[src/rtl/inst_buffer_pkg.sv]
// Shared widths, storage entry type and helpers for the instruction buffer.
// Latency: n/a (types and functions only).
// Backpressure: n/a.
package inst_buffer_pkg;

    localparam int INST_W = 32;
    localparam int PC_W   = 64;

    // Word driven to decode on an unoccupied output slot.
    localparam logic [INST_W-1:0] NOOP = '0;

    // One stored instruction together with its fetch PC.
    typedef struct packed {
        logic [INST_W-1:0] inst;
        logic [PC_W-1:0]   pc;
    } ib_entry_t;

    // Decode can consume at most two per cycle; code 3 means "as many as possible".
    function automatic logic [1:0] sat_take(input logic [1:0] take);
        return (take == 2'd3) ? 2'd2 : take;
    endfunction

endpackage

[src/rtl/inst_buffer_ram.sv]
// Entry storage: DEPTH entries, two write ports, two asynchronous read ports.
// Latency: write visible on reads after the write edge; reads are combinational.
// Backpressure: none; the controller only writes slots it knows are free.
module ib_ram
    import inst_buffer_pkg::*;
#(
    parameter int DEPTH = 8,
    parameter int PTR_W = 3
) (
    input  logic             clock,
    input  logic             wr0_en_i,
    input  logic [PTR_W-1:0] wr0_addr_i,
    input  ib_entry_t        wr0_dat_i,
    input  logic             wr1_en_i,
    input  logic [PTR_W-1:0] wr1_addr_i,
    input  ib_entry_t        wr1_dat_i,
    input  logic [PTR_W-1:0] rd0_addr_i,
    output ib_entry_t        rd0_dat_o,
    input  logic [PTR_W-1:0] rd1_addr_i,
    output ib_entry_t        rd1_dat_o
);

    ib_entry_t mem_q [DEPTH];

    // Both ports target consecutive slots, so they never collide in normal use.
    always_ff @(posedge clock) begin
        if (wr0_en_i) mem_q[wr0_addr_i] <= wr0_dat_i;
        if (wr1_en_i) mem_q[wr1_addr_i] <= wr1_dat_i;
    end

    assign rd0_dat_o = mem_q[rd0_addr_i];
    assign rd1_dat_o = mem_q[rd1_addr_i];

endmodule

[src/rtl/inst_buffer.sv]
// 2-wide in-order instruction queue between fetch and decode, with fetch throttles.
// Latency: 1 cycle from enqueue edge to output; no same-cycle bypass.
// Backpressure: non_ins_en/one_ins_en throttle fetch; excess enqueue dropped and flagged.
module inst_buffer
    import inst_buffer_pkg::*;
#(
    parameter int DEPTH = 8,
    parameter int PTR_W = 3
) (
    input  logic              clock,
    input  logic              reset,
    input  logic [INST_W-1:0] if_IRA_in,
    input  logic [INST_W-1:0] if_IRB_in,
    input  logic [PC_W-1:0]   if_PCA_in,
    input  logic [PC_W-1:0]   if_PCB_in,
    input  logic              if_valid_instA_in,
    input  logic              if_valid_instB_in,
    input  logic [1:0]        id_take_cnt_in,
    input  logic              flush_in,
    output logic [INST_W-1:0] ib_IRA_out,
    output logic [INST_W-1:0] ib_IRB_out,
    output logic [PC_W-1:0]   ib_PCA_out,
    output logic [PC_W-1:0]   ib_PCB_out,
    output logic              ib_valid_instA_out,
    output logic              ib_valid_instB_out,
    output logic              non_ins_en_out,
    output logic              one_ins_en_out,
    output logic              overflow_err_out
);

    localparam logic [PTR_W:0] DEPTH_CNT = (PTR_W+1)'(DEPTH);

    logic [PTR_W-1:0] head_q, head_d, tail_q, tail_d;
    logic [PTR_W:0]   count_q, count_d;
    logic             ovf_q, ovf_d;

    logic [PTR_W:0]   free;
    logic [1:0]       n_req, n_enq, take, n_deq;
    logic             we0, we1;
    logic [PTR_W-1:0] head_p1, tail_p1;
    ib_entry_t        wdat0, wdat1, rdat0, rdat1;

    // Free space is judged on the pre-edge count; slots freed this cycle are not reused.
    assign free    = DEPTH_CNT - count_q;
    assign n_req   = {1'b0, if_valid_instA_in} + {1'b0, if_valid_instB_in};
    assign take    = sat_take(id_take_cnt_in);
    assign head_p1 = head_q + PTR_W'(1);
    assign tail_p1 = tail_q + PTR_W'(1);

    // Valid instructions are packed at the tail in program order; a lone B lands at the tail.
    assign wdat0 = if_valid_instA_in ? ib_entry_t'{inst: if_IRA_in, pc: if_PCA_in}
                                     : ib_entry_t'{inst: if_IRB_in, pc: if_PCB_in};
    assign wdat1 = ib_entry_t'{inst: if_IRB_in, pc: if_PCB_in};

    // Size the enqueue/dequeue for this cycle and derive next pointers, count and error flag.
    always_comb begin
        n_enq   = n_req;
        n_deq   = take;
        head_d  = head_q;
        tail_d  = tail_q;
        count_d = count_q;
        ovf_d   = ovf_q;
        we0     = 1'b0;
        we1     = 1'b0;
        if ((PTR_W+1)'(n_req) > free) n_enq = free[1:0];
        if ((PTR_W+1)'(take) > count_q) n_deq = count_q[1:0];
        if (flush_in) begin
            head_d  = '0;
            tail_d  = '0;
            count_d = '0;
        end else begin
            we0     = (n_enq != 2'd0);
            we1     = (n_enq == 2'd2);
            head_d  = head_q + PTR_W'(n_deq);
            tail_d  = tail_q + PTR_W'(n_enq);
            count_d = count_q + (PTR_W+1)'(n_enq) - (PTR_W+1)'(n_deq);
            if (n_req > n_enq) ovf_d = 1'b1;
        end
    end

    // Control state register with asynchronous clear.
    always_ff @(posedge clock or posedge reset) begin
        if (reset) begin
            head_q  <= '0;
            tail_q  <= '0;
            count_q <= '0;
            ovf_q   <= 1'b0;
        end else begin
            head_q  <= head_d;
            tail_q  <= tail_d;
            count_q <= count_d;
            ovf_q   <= ovf_d;
        end
    end

    ib_ram #(.DEPTH(DEPTH), .PTR_W(PTR_W)) u_ram (
        .clock      (clock),
        .wr0_en_i   (we0),
        .wr0_addr_i (tail_q),
        .wr0_dat_i  (wdat0),
        .wr1_en_i   (we1),
        .wr1_addr_i (tail_p1),
        .wr1_dat_i  (wdat1),
        .rd0_addr_i (head_q),
        .rd0_dat_o  (rdat0),
        .rd1_addr_i (head_p1),
        .rd1_dat_o  (rdat1)
    );

    // Outputs depend on registered state only; empty slots present zeros.
    assign ib_valid_instA_out = (count_q != '0);
    assign ib_valid_instB_out = (count_q >= (PTR_W+1)'(2));
    assign ib_IRA_out         = ib_valid_instA_out ? rdat0.inst : NOOP;
    assign ib_IRB_out         = ib_valid_instB_out ? rdat1.inst : NOOP;
    assign ib_PCA_out         = ib_valid_instA_out ? rdat0.pc : '0;
    assign ib_PCB_out         = ib_valid_instB_out ? rdat1.pc : '0;
    assign non_ins_en_out     = (free == '0);
    assign one_ins_en_out     = (free == (PTR_W+1)'(1));
    assign overflow_err_out   = ovf_q;

endmodule

[config.mk]
export PLATFORM = ihp-sg13g2
export DESIGN_NAME = inst_buffer
export DESIGN_NICKNAME = d
export VERILOG_FILES = /design/src/rtl/inst_buffer_pkg.sv /design/src/rtl/inst_buffer_ram.sv /design/src/rtl/inst_buffer.sv
export SDC_FILE = /design/constraint.sdc
export NUM_CORES = 2
export LEC_CHECK = 0
export ABC_AREA = 1
export BUFFER_PORTS_ARGS = -buffer_cell sg13g2_buf_2
export CORE_ASPECT_RATIO = 0.8
export CORE_MARGIN = 22
export CORE_UTILIZATION = 56
export DETAILED_ROUTE_END_ITERATION = 10
export HOLD_SLACK_MARGIN = 0.03
export PLACE_DENSITY = 0.77
export REMOVE_ABC_BUFFERS = 1
export SLEW_MARGIN = 0
export SYNTH_ARGS = -nofsm -noshare
export SYNTH_HDL_FRONTEND = slang
export SYNTH_SLANG_ARGS = --single-unit
[constraint.sdc]
create_clock -name clock -period 2 [get_ports clock]
set_input_delay 0.4 -clock clock [delete_from_list [all_inputs] [get_ports clock]]
set_output_delay 0.4 -clock clock [all_outputs]
set_load 0.05 [all_outputs]
---- Word-level counts from Yosys, hierarchy flattened ----
Memories as Yosys holds them, arrays and structs flattened.
Cells that the tools add are included.
word-level totals
  bits in writable memories ............... 768
  output and inout port bits .............. 197
  register bits ........................... 11
  logic and storage cells ................. 42
  bits of input ports ..................... 199
  memories ................................ 1
memories
  name         depth  bits a word  rd ports  clocked after memory_dff  wr ports  RTL line               text
  u_ram.mem_q  8      96           2         0                         2         inst_buffer_ram.sv:23  ib_entry_t mem_q [DEPTH];
operators by class
  order comparisons ....................... 4
  bitwise operators ....................... 1
  add/sub/neg operators ................... 8
  eq/ne operators ......................... 3
  mux-type cells .......................... 17
  reduce and logical (&&, ||, !) cells .... 4
operator list
  operator               count
  $mux W64               2
  $mux W96               1
  $mux W32               2
  $gt A2 B4 Y1           2
  $add A3 B1 Y3 const B  2
  $add A3 B2 Y3          2
  $mux W1                6
  $mux W2                3
  $mux W3                2
  $add A4 B2 Y4          1
  $eq A2 B2 Y1 const B   2
  $eq A4 B1 Y1 const B   1
  $ge A4 B2 Y1 const B   1
  $logic_not A4 Y1       1
  $mux W4                1
  $reduce_bool A4 Y1     1
  $sub A4 B2 Y4          1
  $sub A4 B4 Y4 const A  1
  $add A1 B1 Y2          1
  $gt A2 B2 Y1           1
  $reduce_and A2 Y1      1
  $reduce_bool A2 Y1     1
  $not A1 Y1             1

---- Depth between registers and ports, before layout ----
  word-level depth ........................ 7
  mapped depth ............................ 17
  mapped depth without buffers ............ 15

---- By module ----
From an unflattened synthesis, not the netlist that was laid out.
second synthesis, totals
  cell total of the unflattened synthesis .. 10630
  area, all modules ....................... 116480.9 um^2
by module, submodules not included
  module       instances  sequential area each (um^2)  cells each  area an instance (um^2)
  ib_ram       1          37623.4                      10195       111297.1
  inst_buffer  1          538.9                        435         5183.7

---- Least setup slack after synthesis ----
OpenSTA, ideal clock, no wires.
  path type ............................... register to output
  start ................................... register head_q[1]
  end ..................................... output port ib_PCB_out[52]
  path buffers ............................ 5
  data arrival time ....................... 1.420 ns
  slack ................................... 0.180 ns
  stages on the path, launching flop included .. 10
  required time ........................... 1.600 ns
  path through ............................ dfrbpq_1 > buf_2 > inv_1 > nor2_1 > buf_2 > buf_2 > buf_2 > buf_1 > a22oi_1 > a221oi_1
between the ends
  word-level cells in the longest chain between the ends .. 3
RTL lines
  item                    RTL line            text
  start, declared         inst_buffer.sv:33   logic [PTR_W-1:0] head_q, head_d, tail_q, tail_d;
  start signal, assigned  inst_buffer.sv:84   head_q <= '0;
  start signal, assigned  inst_buffer.sv:89   head_q <= head_d;
  $add A3 B1 Y3           inst_buffer.sv:47   assign head_p1 = head_q + PTR_W'(1);
  $mem_v2 Z8 W96          -
  $mux W64                inst_buffer.sv:116  assign ib_PCB_out = ib_valid_instB_out ? rdat1.pc : '0;
  end, declared           inst_buffer.sv:23   output logic [PC_W-1:0] ib_PCB_out,
Every way passes these cells.

---- Worst setup path in the final report ----
  start ................................... register head_q[1]
  end ..................................... output port ib_PCA_out[17]
between the ends
  word-level cells in the longest chain between the ends .. 2
RTL lines
  item            RTL line            text
  $mem_v2 Z8 W96  -
  $mux W64        inst_buffer.sv:115  assign ib_PCA_out = ib_valid_instA_out ? rdat0.pc : '0;
  end, declared   inst_buffer.sv:22   output logic [PC_W-1:0] ib_PCA_out,
Every way passes these cells.

==> flow_metrics.env <==
export IMPL_die_area_mm2=0.182
export IMPL_metal2_length_um=115000
export IMPL_wl_per_cell_um=37.4
export IMPL_clock_latency_ns=0.36
export IMPL_syn_area_mm2=0.0818
export IMPL_yosys_area_share_simple_pct=6.90
export IMPL_violations="max-fanout violations, negative setup slack"
export IMPL_ctsHoldBuffers=0
export IMPL_setup_viol=117
export IMPL_nFillCells=5538
export IMPL_dpl_hpwl_um=192000
export IMPL_io_buffer_count=395
export IMPL_holdWs_ns=0.269
export IMPL_num_vias=51971
export IMPL_core_mm2=0.145
export IMPL_finClkSkew_ns=0.00836
export IMPL_areaGrowthSynthToFinish_pct=37.2
export IMPL_routed_wl_um=268000
export IMPL_syn_inst=5444
export IMPL_drc=0
export IMPL_start_util_pct=56.3
export IMPL_setup_tns_ns=-5.07
export IMPL_p_per_area_mw_per_mm2=822
export IMPL_cts_root_buf="buf_16"
export IMPL_hold_viol_final=0
export IMPL_p_sw_share_pct=34.6
export IMPL_path_class="register to primary output"
export IMPL_tightest_slew_ns=0.393
export IMPL_n_antenna_cell=0
export IMPL_vdd_ir_drop_max_uv=25300
export IMPL_holdPathStages=2
export IMPL_grt_pass1_wl_um=376000
export IMPL_synth_xor_area_share_pct=0.0533
export IMPL_finish_utilization_pct=77.2
export IMPL_period_share_pct=108
export IMPL_path_clk_slew_ns=0.03
export IMPL_ys_ff_latch=779
export IMPL_cts_sinks=779
export IMPL_muxShareOfSynthArea_pct=2.13
export IMPL_grt_overflow_total=0
export IMPL_fp_dieH_um=386
export IMPL_cp_end_kind="primary output"
export IMPL_avgViaCountPerCell=7.24
export IMPL_worstPathMaxFanout=8
export IMPL_synth_distinct_cells=31
export IMPL_firstDrtPassIters=5
export IMPL_numCtsBuffers=115
export IMPL_nets=7367
export IMPL_die_w_um=471
export IMPL_cts_tree="done"
export IMPL_hold_path_class="primary input to register"
export IMPL_drv_cap=0
export IMPL_p_int_mw=60.3
export IMPL_synth_comb_area_leader="compound AO/OA/AOI/OAI gates"
export IMPL_dr_wl_metal3_um=119000
export IMPL_power_mw=92.3
export IMPL_start_kind="register"
export IMPL_max_freq_mhz=464
export IMPL_grt_pass1_vias=47827
export IMPL_h_tree_depth=4
export IMPL_status="complete, but fails checks"
export IMPL_synth_avg_cell_area_um2=15.0
export IMPL_p_seq_share_pct=38.8
export IMPL_row_count=90
export IMPL_reg2regPathDepth=12
export IMPL_ioPinCount=396
export IMPL_p_leak_nw=3250
export IMPL_synth_compound_area_share_pct=30.9
export IMPL_ant_nets=0
export IMPL_maxSlewViolCount=0
export IMPL_antenna_found_initial=0
export IMPL_gp_congestion=0.556
export IMPL_switching_power_mw=31.9
export IMPL_critical_path_max_stage_delay_ns=0.30
export IMPL_drive_gt1_share_pct=19.8
export IMPL_crit_top_cell="buf_16"
export IMPL_synth_top_flop_cell="dfrbpq_1"
export IMPL_clock_path_buffers=3
export IMPL_grt_max_degree=17
export IMPL_critPathSlowestCell="a221oi_1"
export IMPL_grt_use_total_pct=17.6
export IMPL_min_period_ns=2.15
export IMPL_pwr_share_clk_pct=15.7
export IMPL_seq_area_frac_synth_pct=46.7
export IMPL_tap_cells=0
export IMPL_mostFrequentLayoutCells="a22oi_1, o21ai_1, inv_1"
export IMPL_metal4_length_um=31800
export IMPL_first_iter_violations=5601
export IMPL_final_common_cell="a22oi_1"
export IMPL_arrival_ns=1.75
export IMPL_rsz0062_at_grt="true"
export IMPL_critPathRequiredTime_ns=1.60
export IMPL_ys_warnings_count=1
export IMPL_drv_fanout=1
export IMPL_power_frac_comb_pct=45.6
export IMPL_crit_chain="inv_2, nor2_2, buf_8, buf_16, buf_16, buf_16, buf_16, a221oi_1, a221oi_1, buf_4"
export IMPL_fin_ws_ns=-0.153
export IMPL_slew_limit_headroom_pct=84.3
## metal layers
layer	up-vias	part of all wire (%)	GRT usage (%)
Metal3	4678	45	29.1
Metal4	221	12	2.00
Metal5	-	0.82	0.235
Metal1	23001	-	-
Metal2	24071	43	40.4
## synthesized netlist by cell type, types with 89 or more instances
cell type  number  area share (%)
o21ai_1       828             9.2
a21oi_1       169             1.9
nand2_1       190             1.7
a221oi_1      250             4.4
dfrbpq_1      779              47
mux2_1         96             2.1
buf_2         138             1.5
inv_1         803             5.3
and3_1         89             1.4
a22oi_1      1157              15
nor2_1        108            0.96
nand3_1       161             1.8
buf_1         481             4.3
## power groups by stage
stage	clock, mW	sequential (mW)	combinational (mW)
5_1_grt	14.9	36.2	44.1
2_1_floorplan	0	33.8	17.2
3_5_place_dp	0	35.4	30.2
4_1_cts	14.3	35.3	37.3
6_report	14.4	35.8	42.0
3_3_place_gp	0	35.2	29.5
## cells by family after synthesis
| logic type | Yosys count |
|---|---|
| buffers and inverters | 1524 |
| AOI/OAI and AO/OA | 2405 |
| DFF | 779 |
| other | 1 |
| and+or+nand+nor | 636 |
| muxes | 96 |
| xor gates and xnor gates | 3 |
## through the flow
| stage | std cells | worst slack, ns | cell area [um^2] |
|---|---|---|---|
| floorplan | 5494 | -8.76 | 80900 |
| global placement | 6925 | -0.0674 | 95700 |
| detailed placement | 6927 | -0.0711 | 95700 |
| CTS | 7096 | -0.165 | 108000 |
| global route | 7181 | -0.271 | 112000 |
| finish | 7181 | -0.153 | 112000 |
## final timing paths
| check | startpoint | endpoint | slack [ns] |
|---|---|---|---|
| setup / recovery | head_q[1] | ib_PCA_out[17] | -0.15 |
| hold / removal | flush_in | tail_q[1] | 0.27 |
| setup reg to reg | count_q[0] | u_ram.mem_q[0][72] | 0.15 |
| hold reg to reg | tail_q[2] | tail_q[2] | 0.29 |
| max in group asynchronous | reset | head_q[1] | 1.34 |
| min in group asynchronous | reset | count_q[2] | 0.32 |
## what timing repair did
item | 4_1_cts | 5_1_grt
setup endpoints to repair | 194 | 192
gates resized for setup | 904 | 384
pin swaps | 135 | 216
setup buffers | 39 | 99
## sequential cells by signal, indices dropped and copies added, names as in the netlist
name / count
u_ram.mem_q: 768
overflow_err_out: 1
count_q: 4
head_q: 3
tail_q: 3
## layout make-up
class                   instances  area [um^2]  share of cell area [%]
flip-flops and latches        779        38200                    34.0
repair buffers               1557        24900                    22.2
inverters                     807         4500                    4.01
multi-input cells            3140        33100                    29.5
tie cells                     768         5570                    4.97
clock buffers                 130         5900                    5.26
## worst max-delay path, delay by kind of cell (launching register included)
kind                   cells  cell delay, ns
buffers and inverters      7            0.67
AO/OA/AOI/OAI              2            0.39
flip-flops                 1            0.23
AND/OR/NAND/NOR            1            0.09
(Power assumes the default switching activity.)
